`src/rtl/fetch_credit_controller.sv`:
```
// rtl/fetch_credit_controller.sv - credit-gated sequential fetch into the decode instruction queue
// Issues I-cache requests only when queue space is guaranteed; drains stale responses after redirects.
module fetch_credit_controller #(
  parameter int          QUEUE_DEPTH  = 8,
  parameter int          MAX_INFLIGHT = 4,
  parameter logic [31:0] RESET_PC     = 32'h0000_0000
) (
  input  logic                           clk,
  input  logic                           rst_n,
  input  logic                           redirect_valid,
  input  logic [31:0]                    redirect_pc,
  output logic                           ic_req_valid,
  input  logic                           ic_req_ready,
  output logic [31:0]                    ic_req_pc,
  input  logic                           ic_resp_valid,
  input  logic [31:0]                    ic_resp_pc,
  input  logic [31:0]                    ic_resp_data,
  output logic                           q_wr_valid,
  output logic [31:0]                    q_wr_pc,
  output logic [31:0]                    q_wr_data,
  input  logic                           q_pop,
  output logic                           q_flush,
  output logic [$clog2(QUEUE_DEPTH):0]   occupancy
);

  localparam int OW = $clog2(QUEUE_DEPTH) + 1;
  localparam int IW = $clog2(MAX_INFLIGHT) + 1;
  localparam int SW = ((OW > IW) ? OW : IW) + 1;

  typedef enum logic {FETCH, DRAIN} state_t;

  state_t        state_q, state_d;
  logic [31:0]   pc_q, pc_d;
  logic [IW-1:0] inflight_q, inflight_d;
  logic [OW-1:0] occupancy_q, occupancy_d;

  logic [SW-1:0] committed;
  logic          credit_ok;
  logic          req_valid;
  logic          req_fire;
  logic          resp_live;
  logic          wr_valid;
  logic          pop_ok;
  logic          flush;

  always_comb begin
    // Occupancy plus in-flight is compared one bit wider so the sum can never wrap.
    committed = SW'(occupancy_q) + SW'(inflight_q);
    credit_ok = (committed < SW'(QUEUE_DEPTH)) && (inflight_q < IW'(MAX_INFLIGHT));

    flush     = rst_n && redirect_valid;
    req_valid = rst_n && (state_q == FETCH) && credit_ok && !redirect_valid;
    req_fire  = req_valid && ic_req_ready;
    // A response with nothing outstanding cannot belong to us and is ignored.
    resp_live = rst_n && ic_resp_valid && (inflight_q != '0);
    wr_valid  = resp_live && (state_q == FETCH) && !redirect_valid;
    pop_ok    = q_pop && (occupancy_q != '0);

    inflight_d = inflight_q;
    unique case ({req_fire, resp_live})
      2'b10:   inflight_d = inflight_q + IW'(1);
      2'b01:   inflight_d = inflight_q - IW'(1);
      default: inflight_d = inflight_q;
    endcase

    occupancy_d = occupancy_q;
    if (redirect_valid) begin
      occupancy_d = '0;
    end else begin
      unique case ({wr_valid, pop_ok})
        2'b10:   occupancy_d = occupancy_q + OW'(1);
        2'b01:   occupancy_d = occupancy_q - OW'(1);
        default: occupancy_d = occupancy_q;
      endcase
    end

    pc_d = pc_q;
    if (redirect_valid) begin
      pc_d = redirect_pc;
    end else if (req_fire) begin
      pc_d = pc_q + 32'd4;
    end

    state_d = state_q;
    if (redirect_valid || (state_q == DRAIN)) begin
      state_d = (inflight_d != '0) ? DRAIN : FETCH;
    end
  end

  always_ff @(posedge clk) begin
    if (!rst_n) begin
      state_q     <= FETCH;
      pc_q        <= RESET_PC;
      inflight_q  <= '0;
      occupancy_q <= '0;
    end else begin
      state_q     <= state_d;
      pc_q        <= pc_d;
      inflight_q  <= inflight_d;
      occupancy_q <= occupancy_d;
    end
  end

  assign ic_req_valid = req_valid;
  assign ic_req_pc    = pc_q;
  assign q_wr_valid   = wr_valid;
  assign q_wr_pc      = ic_resp_pc;
  assign q_wr_data    = ic_resp_data;
  assign q_flush      = flush;
  assign occupancy    = occupancy_q;

endmodule
```
`config.mk`:
```
export PLATFORM = ihp-sg13g2
export DESIGN_NAME = fetch_credit_controller
export DESIGN_NICKNAME = d
export VERILOG_FILES = /design/src/rtl/fetch_credit_controller.sv
export SDC_FILE = /design/constraint.sdc
export NUM_CORES = 1
export LEC_CHECK = 0
export BUFFER_PORTS_ARGS = -buffer_cell sg13g2_buf_2
export CORE_UTILIZATION = 45
export DETAILED_ROUTE_END_ITERATION = 12
export MAX_ROUTING_LAYER = Metal4
export PLACE_DENSITY = 0.83
export SYNTH_ARGS = -nofsm -noshare
export SYNTH_HDL_FRONTEND = slang
export SYNTH_SLANG_ARGS = --single-unit
export TNS_END_PERCENT = 30
```
`constraint.sdc`:
```
create_clock -name clk -period 1.5 [get_ports clk]
set_input_delay 0.15 -clock clk [delete_from_list [all_inputs] [get_ports clk]]
set_output_delay 0.15 -clock clk [all_outputs]
set_load 0.01 [all_outputs]
```
* After elaboration in Yosys (flattened, before gate mapping)
Cells that the tools add are included.
Storage, ports and cells: output and inout bits 103, memories kept 0, memory bits (read-only) 0, bits in latches 0, register bits after elaboration 40, RAM bits 0, word-level logic and storage cells 42
Operators by class: equal/unequal tests 4, multiply operators 0, divide/modulo/power cells 0, multiplexer cells 5, $add $sub $neg 6, $lt $le $gt $ge 2, shifts and indexed selects 0, reduce and logical (&&, ||, !) cells 19, bitwise logic cells 2
Operators with widths (count):
- $mux W32 | 2
- $add A32 B3 Y32 const B | 1
- $logic_and A1 B1 Y1 | 11
- $pmux W4 S2 | 1
- $pmux W3 S2 | 1
- $reduce_bool A3 Y1 | 2
- $add A4 B3 Y5 | 1
- $lt A5 B4 Y1 const B | 1
- $add A4 B1 Y4 const B | 1
- $eq A2 B1 Y1 const B | 2
- $eq A2 B2 Y1 const B | 2
- $reduce_bool A2 Y1 | 2
- $reduce_bool A4 Y1 | 1
- $sub A4 B1 Y4 const B | 1
- $add A3 B1 Y3 const B | 1
- $lt A3 B3 Y1 const B | 1
- $sub A3 B1 Y3 const B | 1
- $not A1 Y1 | 2
- $reduce_or A2 Y1 | 1
- $logic_not A1 Y1 | 1
- $logic_or A1 B1 Y1 | 1
- $mux W1 | 1

* Depth between registers and ports, before layout
Gate-level depths: netlist of the first run.
depth in word-level cells 10, gate-level depth with buffers 9, gate-level depth less buffers 6

* Worst setup path after synthesis of the first run
No wires, ideal clock.
path kind register -> register, start point reg pc_q[15], in the netlist ic_req_pc[15], end point reg pc_q[31], in the netlist ic_req_pc[31], path slack 181 ps, cell stages (with the launch flop) 7, library setup time 127 ps, required time 1373 ps, arrival 1192 ps, cell sequence dfrbpq_1 > and4_1 > nand3_1 > nor4_1 > nand3_1 > xor2_1 > o21ai_1
On the way: longest elaborated chain between the ends 3
RTL lines:
- start, declared | line 33 | logic [31:0] pc_q, pc_d;
- start signal, assigned | line 98 | pc_q <= pc_d;
- $add A32 B3 Y32 | line 81 | pc_d = pc_q + 32'd4;
- $mux W32 | line 80 | end else if (req_fire) begin
- $mux W32 | line 78 | if (redirect_valid) begin
Every way passes these cells. The select of a mux whose other input is x is not followed. A chain may end at the register's enable or synchronous reset.

* Worst setup path after layout of the first run
start point reg pc_q[4], in the netlist ic_req_pc[4], end point reg pc_q[27], in the netlist ic_req_pc[27]
The elaborated chain is that of the path after synthesis.

==> summary.md, run 1 <==
| Metric | Value |
|---|---|
| Maximum vdd drop | 0.003583 V |
| Sink Count | 40 |
| Max Freq | 726.0 MHz |
| Area Growth Syn to Fin | 13.94% |
| Vias in the first global route | 2616 |
| Worst skew pair latency | 0.23 ns |
| Syn Area/Cell | 13.55 um^2 |
| Power share of the clock group | 20.9% |
| Slew Limit Fails | 0 |
| Largest stage delay, worst path | 0.26 ns |
| R2r setup slk | 0.12 ns |
| Synth warn | 1 |
| Clock transition at path regs | 0.04 ns |
| Clock root buffer master | buf_4 |
| Lkg Pwr | 337.6 nW |
| Final nets | 538 |
| Total CTS buffers | 9 |
| CP endpoint kind | flop |
| Vias per inst | 5.889 |
| Share of post-route cells with drive strength above 1 | 21.89% |
| Core footprint | 0.01063 mm^2 |
| Status | completed |
| FF+latch count, synth | 40 |
| Syn Inst Count | 364 |
| Tcrit/Tclk final | 91.82% |
| PwrDens | 395.5 mW/mm^2 |
| Post-synth cell types | 31 |
| WL/cell | 24.45 um |
| First DRT Iteration DRCs | 205 |
| Fill count | 625 |
| CTS H-tree depth | 3 |
| Post-Syn Area | 0.004932 mm^2 |
| Worst path required time | 1.61 ns |
| Rows | 27 |
| Tap cells | 0 |
| Sequential area share after synthesis | 39.74% |
| CP arrival | 1.49 ns |
| Starting Density | 46.39% |
| Crit Path Class | reg2reg |
| Vias | 2556 |
| Slew HR | 89.90% |
| Max_cap viols | 0 |
| Critical path's most frequent cell | and4_1 |
| Die area | 0.01951 mm^2 |
| Net Switching | 0.4034 mW |
| Crit-path cells | and4_1 > and4_1 > buf_1 > nand4_1 > or2_1 > nand3_1 |
| Post-Layout Cell Count | 434 |
| CTS max path bufs | 2 |
| First-pass GRT wire length | 16370 um |
| Placed instance area | 0.005460 mm^2 |
| Placed cell count | 424 |
| Period minus WS final | 1.377 ns |
| I/O Buffers | 76 |
| P_int | 1.818 mW |
| Critical-path top delay cell | and4_1 |
| Final setup violation count | 0 |
| Worst setup SP type | flop |
| Die height | 139.7 um |
| Grt ovf | 0 |
| Max-fanout violation count | 0 |
| Critical path fanouts, max | 7 |
| Worst Hold Class | in2reg |
| Fin. Hold Viols | 0 |
| Antenna violations before repair | 0 |
| TritonRoute pass-1 iters | 4 |
| Antenna viol nets, final | 0 |
| DRC | 0 |
| Worst Tran Pin Value | 0.2533 ns |
| Combinational fraction of design power | 10.0% |
| GRT Total Usage | 10.32% |
| Post-Route WL | 10610 um |
| CTS tree | done |
| DIE WIDTH | 139.7 um |
| Ant. Diodes | 0 |
| Largest net degree at the start of global routing | 9 |
| Flop pwr share | 69.1% |
| # IOs | 205 |
| Final instance area | 0.005619 mm^2 |
| Final GP Congestion | 0.6520 |
| Clock Skews | 0.008034 ns |
| Sw Ratio | 18.15% |
| HPWL after DPL | 8590 um |
power groups by stage:
| stage | logic (mW) | clock network [mW] | registers, mW |
|---|---|---|---|
| 6_report | 0.221 | 0.465 | 1.54 |
| 5_1_grt | 0.246 | 0.523 | 1.54 |
| 4_1_cts | 0.221 | 0.480 | 1.53 |
| 3_5_place_dp | 0.220 | 0 | 1.55 |
| 3_3_place_gp | 0.216 | 0 | 1.55 |
| 2_1_floorplan | 0.161 | 0 | 1.56 |
cells in the final DEF, fill, tap and decap left out, drive strengths merged:
| master | n |
|---|---|
| tiehi | 40 |
| nand3 | 28 |
| inv | 10 |
| dfrbpq | 40 |
| or3 | 1 |
| nor2b | 7 |
| a221oi | 1 |
| a21o | 3 |
| a22oi | 6 |
| o21ai | 28 |
| nor3 | 9 |
| xnor2 | 8 |
| and4 | 6 |
| and2 | 7 |
| nand2 | 34 |
| nand2b | 5 |
| a21oi | 33 |
| or2 | 3 |
| buf | 111 |
| nand4 | 12 |
| mux2 | 2 |
| or4 | 3 |
| nor2 | 18 |
| and3 | 3 |
| xor2 | 12 |
| nor4 | 3 |
| nand3b | 1 |
sequential cells by signal (all words and copies together), names as in the netlist:
name and count:
ic_req_pc 32, inflight_q 3, occupancy 4, state_q 1
final timing paths:
| path | endpoint | cells past startpoint | start |
|---|---|---|---|
| setup / recovery | ic_req_pc[27] | 6 | ic_req_pc[4] |
| hold / removal | ic_req_pc[19] | 3 | redirect_pc[19] |
| setup reg to reg | ic_req_pc[27] | 6 | ic_req_pc[4] |
| hold reg to reg | ic_req_pc[1] | 2 | ic_req_pc[1] |
timing repair:
| action | CTS | global route |
|---|---|---|
| gates resized for setup | 0 | 3 |
| setup buffers | 0 | 1 |
| hold buffers | 0 | 0 |
| endpoints found under the setup margin | 0 | 11 |
kinds of logic (layout without fill, tap and decap cells):
group	count (synthesis)	in the layout	synth area share, %
other cells	1	40	0.1472
xor+xnor	20	20	5.887
mux	2	2	0.7359
buf+inv	90	121	13.94
compound gates	71	71	13.72
flops	40	40	39.74
simple gates	140	140	25.83
layer usage:
metal	wire, um	track usage [%]
Metal2	5665	19.26
Metal3	4570	11.12
Metal4	373	0.3353
Metal5	0	-
final cells by class:
| class | count | area (um^2) | share of cell area, % |
|---|---|---|---|
| Clock buffer | 9 | 130.6 | 2.325 |
| Multi-Input combinational cell | 233 | 2290 | 40.75 |
| Inverter | 10 | 54.43 | 0.9687 |
| Tie cell | 40 | 290.3 | 5.166 |
| Sequential cell | 40 | 1960 | 34.87 |
| Timing Repair Buffer | 102 | 894.5 | 15.92 |
worst max-delay path, delay by kind of cell, from the launching register on:
family | cells | cell delay [ns]
flops | 1 | 0.23
simple gates | 5 | 0.87
buf+inv | 1 | 0.17
Yosys cell counts:
master	number	area, um^2
buf_1	75	544.3
dfrbpq_1	40	1960
nand2_1	34	246.8
a21oi_1	32	290.3
nand3_1	28	254.0
o21ai_1	28	254.0
nor2_1	18	130.6
nand4_1	12	130.6
xor2_1	12	174.2
inv_1	10	54.43
nor3_1	9	81.65
xnor2_1	8	116.1
and2_1	7	63.50
a22oi_1	6	65.09
and4_1	6	87.09
nor2b_1	6	54.43
nand2b_1	5	45.36
a21o_1	3	38.10
and3_1	3	38.10
buf_8	3	70.76
nor4_1	3	32.66
or2_1	3	27.22
or4_1	3	43.55
buf_2	2	18.14
mux2_1	2	36.29
a21oi_2	1	14.52
a221oi_1	1	14.52
nand3b_1	1	12.70
nor2b_2	1	12.70
or3_1	1	12.70
tiehi	1	7.258
through the flow:
stage | utilization, % | hold slack [ns] | power, mW | setup TNS [ns] | setup slack [ns]
floorplan | - | 0.2435 | 1.717 | 0 | 0.1808
global placement | 51.36 | 0.2895 | 1.765 | 0 | 0.1388
detailed placement | 51.36 | 0.3000 | 1.772 | 0 | 0.08105
CTS | 52.59 | 0.06216 | 2.236 | 0 | 0.07555
global route | 52.86 | 0.05769 | 2.308 | -0.006446 | -0.006446
finish | 52.86 | 0.07450 | 2.222 | 0 | 0.1227
Note: power is estimated with default switching activity, not from simulation.
==> run 2: changes to the inputs <==
CTS_CLUSTER_SIZE = 5   (was default)
REMOVE_ABC_BUFFERS = 1   (was default)
==> run 2 against run 1 <==
- clock power decreased by 3%
- final area increased by 0.68%
- register-to-register slack got worse by 0.04 ns
- critical path depth unchanged
- global-route usage increased by 5.2 points
- clock-buffer cell count unchanged
- clock skew decreased by 0.0034 ns
- final cell count increased by 1.2%
- sequential share of layout area decreased by 0.23 points
- setup slack got worse by 0.042 ns
- hold slack improved by 0.018 ns
- combinational power about the same
- critical endpoint is now ic_req_pc[20]
- largest cell class unchanged
==> summary.md, run 2 (synthesis gave the netlist of run 1 again) <==
| Metric | Value |
|---|---|
| Sink Count | 40 (unchanged) |
| Worst Hold Class | in2reg (unchanged) |
| Clock Skews | 0.004677 ns (was 0.008034 ns) |
| DRC | 0 (unchanged) |
| Critical path fanouts, max | 6 (was 7) |
| Starting Density | 46.39% (unchanged) |
| Largest net degree at the start of global routing | 9 (unchanged) |
| Slew HR | 89.72% (was 89.90%) |
| Status | completed (unchanged) |
| DIE WIDTH | 139.7 um (unchanged) |
| Top Family by Delay on Critical Path | simple AND/OR/NAND/NOR gates (unchanged) |
| Final Power | 2.212 mW (was 2.222 mW) |
| Period minus WS final | 1.419 ns (was 1.377 ns) |
| Die height | 139.7 um (unchanged) |
| Max FFs per register | 32 (unchanged) |
| Tcrit/Tclk final | 94.60% (was 91.82%) |
| Crit-path cells | and4_1 > and2_1 > nand3_1 > nor3_1 > nand2b_1 > and3_1 (was and4_1 > and4_1 > buf_1 > nand4_1 > or2_1 > nand3_1) |
| Worst setup SP type | flop (unchanged) |
| Core footprint | 0.01063 mm^2 (unchanged) |
| # IOs | 205 (unchanged) |
| Die area | 0.01951 mm^2 (unchanged) |
| CTS H-tree depth | 3 (unchanged) |
| Total CTS buffers | 9 (unchanged) |
| Postcts setup bufs | 0 (unchanged) |
| Clock root buffer master | buf_4 (unchanged) |
| WL/cell | 36.09 um (was 24.45 um) |
| Crit Path Class | reg2reg (unchanged) |
| Final setup violation count | 0 (unchanged) |
| Antenna violations before repair | 0 (unchanged) |
| Final GP Congestion | 0.6458 (was 0.6520) |
| Fin. Hold Viols | 0 (unchanged) |
| Max_cap viols | 0 (unchanged) |
| Post-Layout Cell Count | 439 (was 434) |
| Vias in the first global route | 2732 (was 2616) |
| Ant. Diodes | 0 (unchanged) |
| Lkg Pwr | 327.7 nW (was 337.6 nW) |
| Area Growth Syn to Fin | 14.72% (was 13.94%) |
| HPWL after DPL | 12630 um (was 8590 um) |
| Vias | 2705 (was 2556) |
| Bufs and invs on worst path | 0 (was 1) |
| Hold Slack | 0.09298 ns (was 0.07450 ns) |
| Most frequent cells in the layout | buf_2, dfrbpq_1, tiehi (unchanged) |
| Clock transition at path regs | 0.04 ns (about the same) |
| Vias per inst | 6.162 (was 5.889) |
| Worst Tran Pin Value | 0.2577 ns (was 0.2533 ns) |
| Critical-path top delay cell | dfrbpq_1 (was and4_1) |
| CTS max path bufs | 2 (unchanged) |
| Rows | 27 (unchanged) |
| R2r setup slk | 0.08 ns (was 0.12 ns) |
| Antenna viol nets, final | 0 (unchanged) |
| Commonest non-fill, non-tap cell in the layout | buf_2 (unchanged) |
| Post-Route WL | 15840 um (was 10610 um) |
| TritonRoute pass-1 iters | 4 (unchanged) |
| Largest stage delay, worst path | 0.26 ns (about the same) |
| CP endpoint kind | flop (unchanged) |
| Worst skew pair latency | 0.23 ns (about the same) |
| CTS tree | done (unchanged) |
| Tap cells | 0 (unchanged) |
| PwrDens | 391.0 mW/mm^2 (was 395.5 mW/mm^2) |
| Max Freq | 704.7 MHz (was 726.0 MHz) |
| Worst path required time | 1.61 ns (about the same) |
| Slew Limit Fails | 0 (unchanged) |
| I/O Buffers | 76 (unchanged) |
| GRT Total Usage | 15.47% (was 10.32%) |
| CP arrival | 1.53 ns (was 1.49 ns) |
| Maximum vdd drop | 0.003333 V (was 0.003583 V) |
| First DRT Iteration DRCs | 207 (was 205) |
| Final Util | 53.22% (was 52.86%) |
| Max-fanout violation count | 0 (unchanged) |
| Final nets | 543 (was 538) |
| First-pass GRT wire length | 22640 um (was 16370 um) |
| Placed cell count | 430 (was 424) |
| Grt ovf | 0 (unchanged) |
| Share of post-route cells with drive strength above 1 | 21.18% (was 21.89%) |
| Unrepaired setup endpoints after global routing | true |
| Fill count | 652 (was 625) |
==> run 2: cell count changes in the layout (fill, tap and decap cells not counted) <==
cell    previous run  this run
a21o_1             2         3
a21o_2             1         0
buf_1             20        28
buf_2             81        79
buf_4             10         9
nor2_1            18        17
nor2_2             0         1
nor4_1             2         1
nor4_2             1         2
==> run 2: final cells by class <==
cell class	instances	area (um^2)	share of cell area, %
multi-input cells	233	2302	40.70
flip-flops and latches	40	1960	34.64
repair buffers	107	919.9	16.26
tie cells	40	290.3	5.131
clock buffers	9	130.6	2.309
inverters	10	54.43	0.9622
==> run 2: worst paths after layout <==
check	from	to	cells after the start
max	ic_req_pc[2]	ic_req_pc[20]	6
min	redirect_pc[1]	ic_req_pc[1]	3
max reg2reg	ic_req_pc[2]	ic_req_pc[20]	6
min reg2reg	ic_req_pc[1]	ic_req_pc[1]	2
==> run 2: what timing repair did <==
item	4_1_cts	5_1_grt
endpoints found under the setup margin	0	6
hold buffers	0	0
resized for setup	0	3
==> run 2: metrics by stage <==
stage	cell area [um^2]	setup TNS [ns]	setup slack, ns
global placement	5501	0	0.1359
detailed placement	5501	0	0.09433
global route	5657	-0.006916	-0.006916
floorplan	4581	0	0.1691
finish	5657	0	0.08103
CTS	5632	0	0.06316
==> run 2: layer usage <==
| layer | GRT usage (%) | routed length, um |
|---|---|---|
| Metal2 | 23.83 | 6980 |
| Metal4 | 0 | 493 |
| Metal3 | 20.84 | 8368 |
| Metal5 | - | 0 |
==> run 2: report_power, final <==
part	internal (mW)	total [mW]	switching [mW]
Clock	0.220	0.450	0.230
Sequential	1.50	1.54	0.0375
Combinational	0.100	0.224	0.124
==> run 2: tightest hold or removal path, cell delays in order <==
cell and delay, ns:
buf_2 0.06, nand2_1 0.03, a21oi_1 0.05
==> run 3: changes to the inputs <==
==> constraint.sdc (replaced) <==
create_clock -name clk -period 1.5 [get_ports clk]
set_input_delay 0.225 -clock clk [delete_from_list [all_inputs] [get_ports clk]]
set_output_delay 0.225 -clock clk [all_outputs]
set_load 0.01 [all_outputs]
==> run 3 against run 2 <==
- fmax decreased by 1.4%
- critical path depth increased by 1
- final area is 1.3% higher
- total power increased by 0.14%
- global-route usage about the same
- clock-buffer cell count stayed put
- setup slack lost 0.020 ns
- clock power hardly changed
- highest routed layer unchanged
- non-clock buffer count increased by 8
- clock skew rose by 0.00095 ns
- largest cell class unchanged
- sequential share of layout area fell by 0.46 points
==> summary.md, run 3 (synthesis gave the netlist of run 1 again) <==
| Metric | Value |
|---|---|
| CTS max path bufs | 2 (unchanged) |
| Total CTS buffers | 9 (unchanged) |
| R2r setup slk | 0.06 ns (was 0.08 ns) |
| Routed Metal4 length | 585 um (was 493 um) |
| Area of the multi-input gates | 0.002283 mm^2 (was 0.002302 mm^2) |
| I/O Buffers | 76 (unchanged) |
| Final Util | 53.93% (was 53.22%) |
| Die area | 0.01951 mm^2 (unchanged) |
| Placed instance area | 0.005561 mm^2 (was 0.005501 mm^2) |
| Final nets | 551 (was 543) |
| Slew HR | 90.31% (was 89.72%) |
| Commonest non-fill, non-tap cell in the layout | buf_2 (unchanged) |
| Vias | 2722 (was 2705) |
| Antenna violations before repair | 0 (unchanged) |
| HPWL after DPL | 12460 um (was 12630 um) |
| Final instance area | 0.005734 mm^2 (was 0.005657 mm^2) |
| First DRT Iteration DRCs | 288 (was 207) |
| Core footprint | 0.01063 mm^2 (unchanged) |
| Worst setup SP type | flop (unchanged) |
| Clock root buffer master | buf_4 (unchanged) |
| Hold endpoint | ic_req_pc[12] (was ic_req_pc[1]) |
| Largest net degree at the start of global routing | 9 (unchanged) |
| Antenna viol nets, final | 0 (unchanged) |
| Post-Route WL | 15620 um (was 15840 um) |
| Max Freq | 695.1 MHz (was 704.7 MHz) |
| # IOs | 205 (unchanged) |
| Post-Route Setup TNS | 0 ns (unchanged) |
| Status | completed (unchanged) |
| Most frequent cells in the layout | buf_2, dfrbpq_1, tiehi (unchanged) |
| First-pass GRT wire length | 22540 um (was 22640 um) |
| DIE WIDTH | 139.7 um (unchanged) |
| Reg2Reg Capture Point | ic_req_pc[20] (unchanged) |
| Max-fanout violation count | 0 (unchanged) |
| TritonRoute pass-1 iters | 4 (unchanged) |
| Metal2 Resource Use GR | 22.71% (was 23.83%) |
| PwrDens | 386.4 mW/mm^2 (was 391.0 mW/mm^2) |
| R2R depth | 7 (was 6) |
| CTS H-tree depth | 3 (unchanged) |
| Min-Delay Path Depth | 3 (unchanged) |
| Worst Tran Pin Value | 0.2431 ns (was 0.2577 ns) |
| Bufs and invs on worst path | 1 (was 0) |
| Hold path start | redirect_pc[12] (was redirect_pc[1]) |
| Period minus WS final | 1.439 ns (was 1.419 ns) |
| Unrepaired setup endpoints after global routing | true (unchanged) |
| Clock Skews | 0.005628 ns (was 0.004677 ns) |
| Tcrit/Tclk final | 95.90% (was 94.60%) |
| Hold Slack | 0.1559 ns (was 0.09298 ns) |
| PnR worst setup slack | 0.06144 ns (was 0.08103 ns) |
| Max_cap viols | 0 (unchanged) |
| Share of post-route cells with drive strength above 1 | 21.70% (was 21.18%) |
| CP arrival | 1.55 ns (was 1.53 ns) |
| Max FFs per register | 32 (unchanged) |
| Crit-path cells | and4_2 > and2_1 > nand3_1 > buf_1 > nor3_1 > nand2b_1 > and3_1 (was and4_1 > and2_1 > nand3_1 > nor3_1 > nand2b_1 > and3_1) |
| Tap cells | 0 (unchanged) |
| Clock transition at path regs | 0.04 ns (about the same) |
| Routed length on Metal3 | 8520 um (was 8368 um) |
| WL/cell | 34.95 um (was 36.09 um) |
| Grt ovf | 0 (unchanged) |
| Rows | 27 (unchanged) |
| DP Worst Slack | -0.1054 ns (was 0.09433 ns) |
| Fill count | 634 (was 652) |
| Wl on Metal2 | 6518 um (was 6980 um) |
| Worst path required time | 1.61 ns (about the same) |
| Ant. Diodes | 0 (unchanged) |
| Top Family by Delay on Critical Path | simple AND/OR/NAND/NOR gates (unchanged) |
| Global routing's busiest layer | Metal2 (unchanged) |
| GR Metal4 Demand/Resource | 0.5509% (was 0%) |
| Largest stage delay, worst path | 0.24 ns (was 0.26 ns) |
| Worst skew pair latency | 0.23 ns (about the same) |
| DRC | 0 (unchanged) |
| Die height | 139.7 um (unchanged) |
| CP endpoint kind | flop (unchanged) |
| Area Growth Syn to Fin | 16.26% (was 14.72%) |
| Final GP Congestion | 0.6621 (was 0.6458) |
| Maximum vdd drop | 0.004562 V (was 0.003333 V) |
| GRT Total Usage | 15.43% (was 15.47%) |
| Critical path fanouts, max | 6 (unchanged) |
| Crit Path Class | reg2reg (unchanged) |
| Vias per inst | 6.089 (was 6.162) |
| Vias in the first global route | 2775 (was 2732) |
| Critical-path top delay cell | dfrbpq_1 (unchanged) |
| Starting Density | 46.39% (unchanged) |
| Fin. Hold Viols | 0 (unchanged) |
| Lkg Pwr | 328.5 nW (was 327.7 nW) |
| Slew Limit Fails | 0 (unchanged) |
| Worst r2r src | ic_req_pc[2] (unchanged) |
| CTS tree | done (unchanged) |
| Sink Count | 40 (unchanged) |
| Routing usage on Metal3 | 21.17% (was 20.84%) |
| Final setup violation count | 0 (unchanged) |
| Worst Hold Class | in2reg (unchanged) |
| Register area | 0.001960 mm^2 (unchanged) |
==> run 3: timing repair <==
action | in CTS | in global routing
endpoints found under the setup margin | 3 | 18
pin swaps | 1 | 3
hold buffers | 0 | 0
setup buffers | 2 | 2
resized for setup | 0 | 5
==> run 3: how the worst max path moves through the flow <==
stage	startpoint	end	slack, ns	cells after the start
floorplan	rst_n	ic_req_pc[10]	0.12	6
global placement	ic_req_pc[3]	ic_req_pc[31]	0.08	7
detailed placement	rst_n	ic_req_pc[11]	-0.11	10
CTS	occupancy[3]	ic_req_pc[11]	0.02	9
global route	ic_req_pc[2]	ic_req_pc[20]	-0.02	7
finish	ic_req_pc[2]	ic_req_pc[20]	0.06	7
==> run 3: metal layers <==
metal | part of all wire, % | vias to the layer above
Metal1 | - | 1350
Metal2 | 42 | 1283
Metal3 | 55 | 89
Metal4 | 3.7 | 0
Metal5 | 0 | -
==> run 3: area by class of cell <==
cell class,count,area share [%]
flip-flops and latches,40,34.18
inverters,10,0.9494
multi-input cells,233,39.81
repair buffers,115,17.72
tie cells,40,5.063
clock buffers,9,2.278
==> run 3: where the power goes <==
| part | switching, mW | internal (mW) |
|---|---|---|
| Sequential | 0.0371 | 1.50 |
| Combinational | 0.121 | 0.105 |
| Clock | 0.232 | 0.220 |
==> run 3: stage by stage <==
stage	cells	power [mW]
after floorplan	323	1.644
after global placement	433	1.769
after detailed placement	434	1.777
after CTS	445	2.230
after global routing	447	2.309
final	447	2.215
==> run 3: worst register-to-register path: cells and delay by family (launching register included) <==
family,cells,stage delay (ns)
AND/OR/NAND/NOR,6,0.94
buffers and inverters,1,0.14
flip-flops,1,0.24
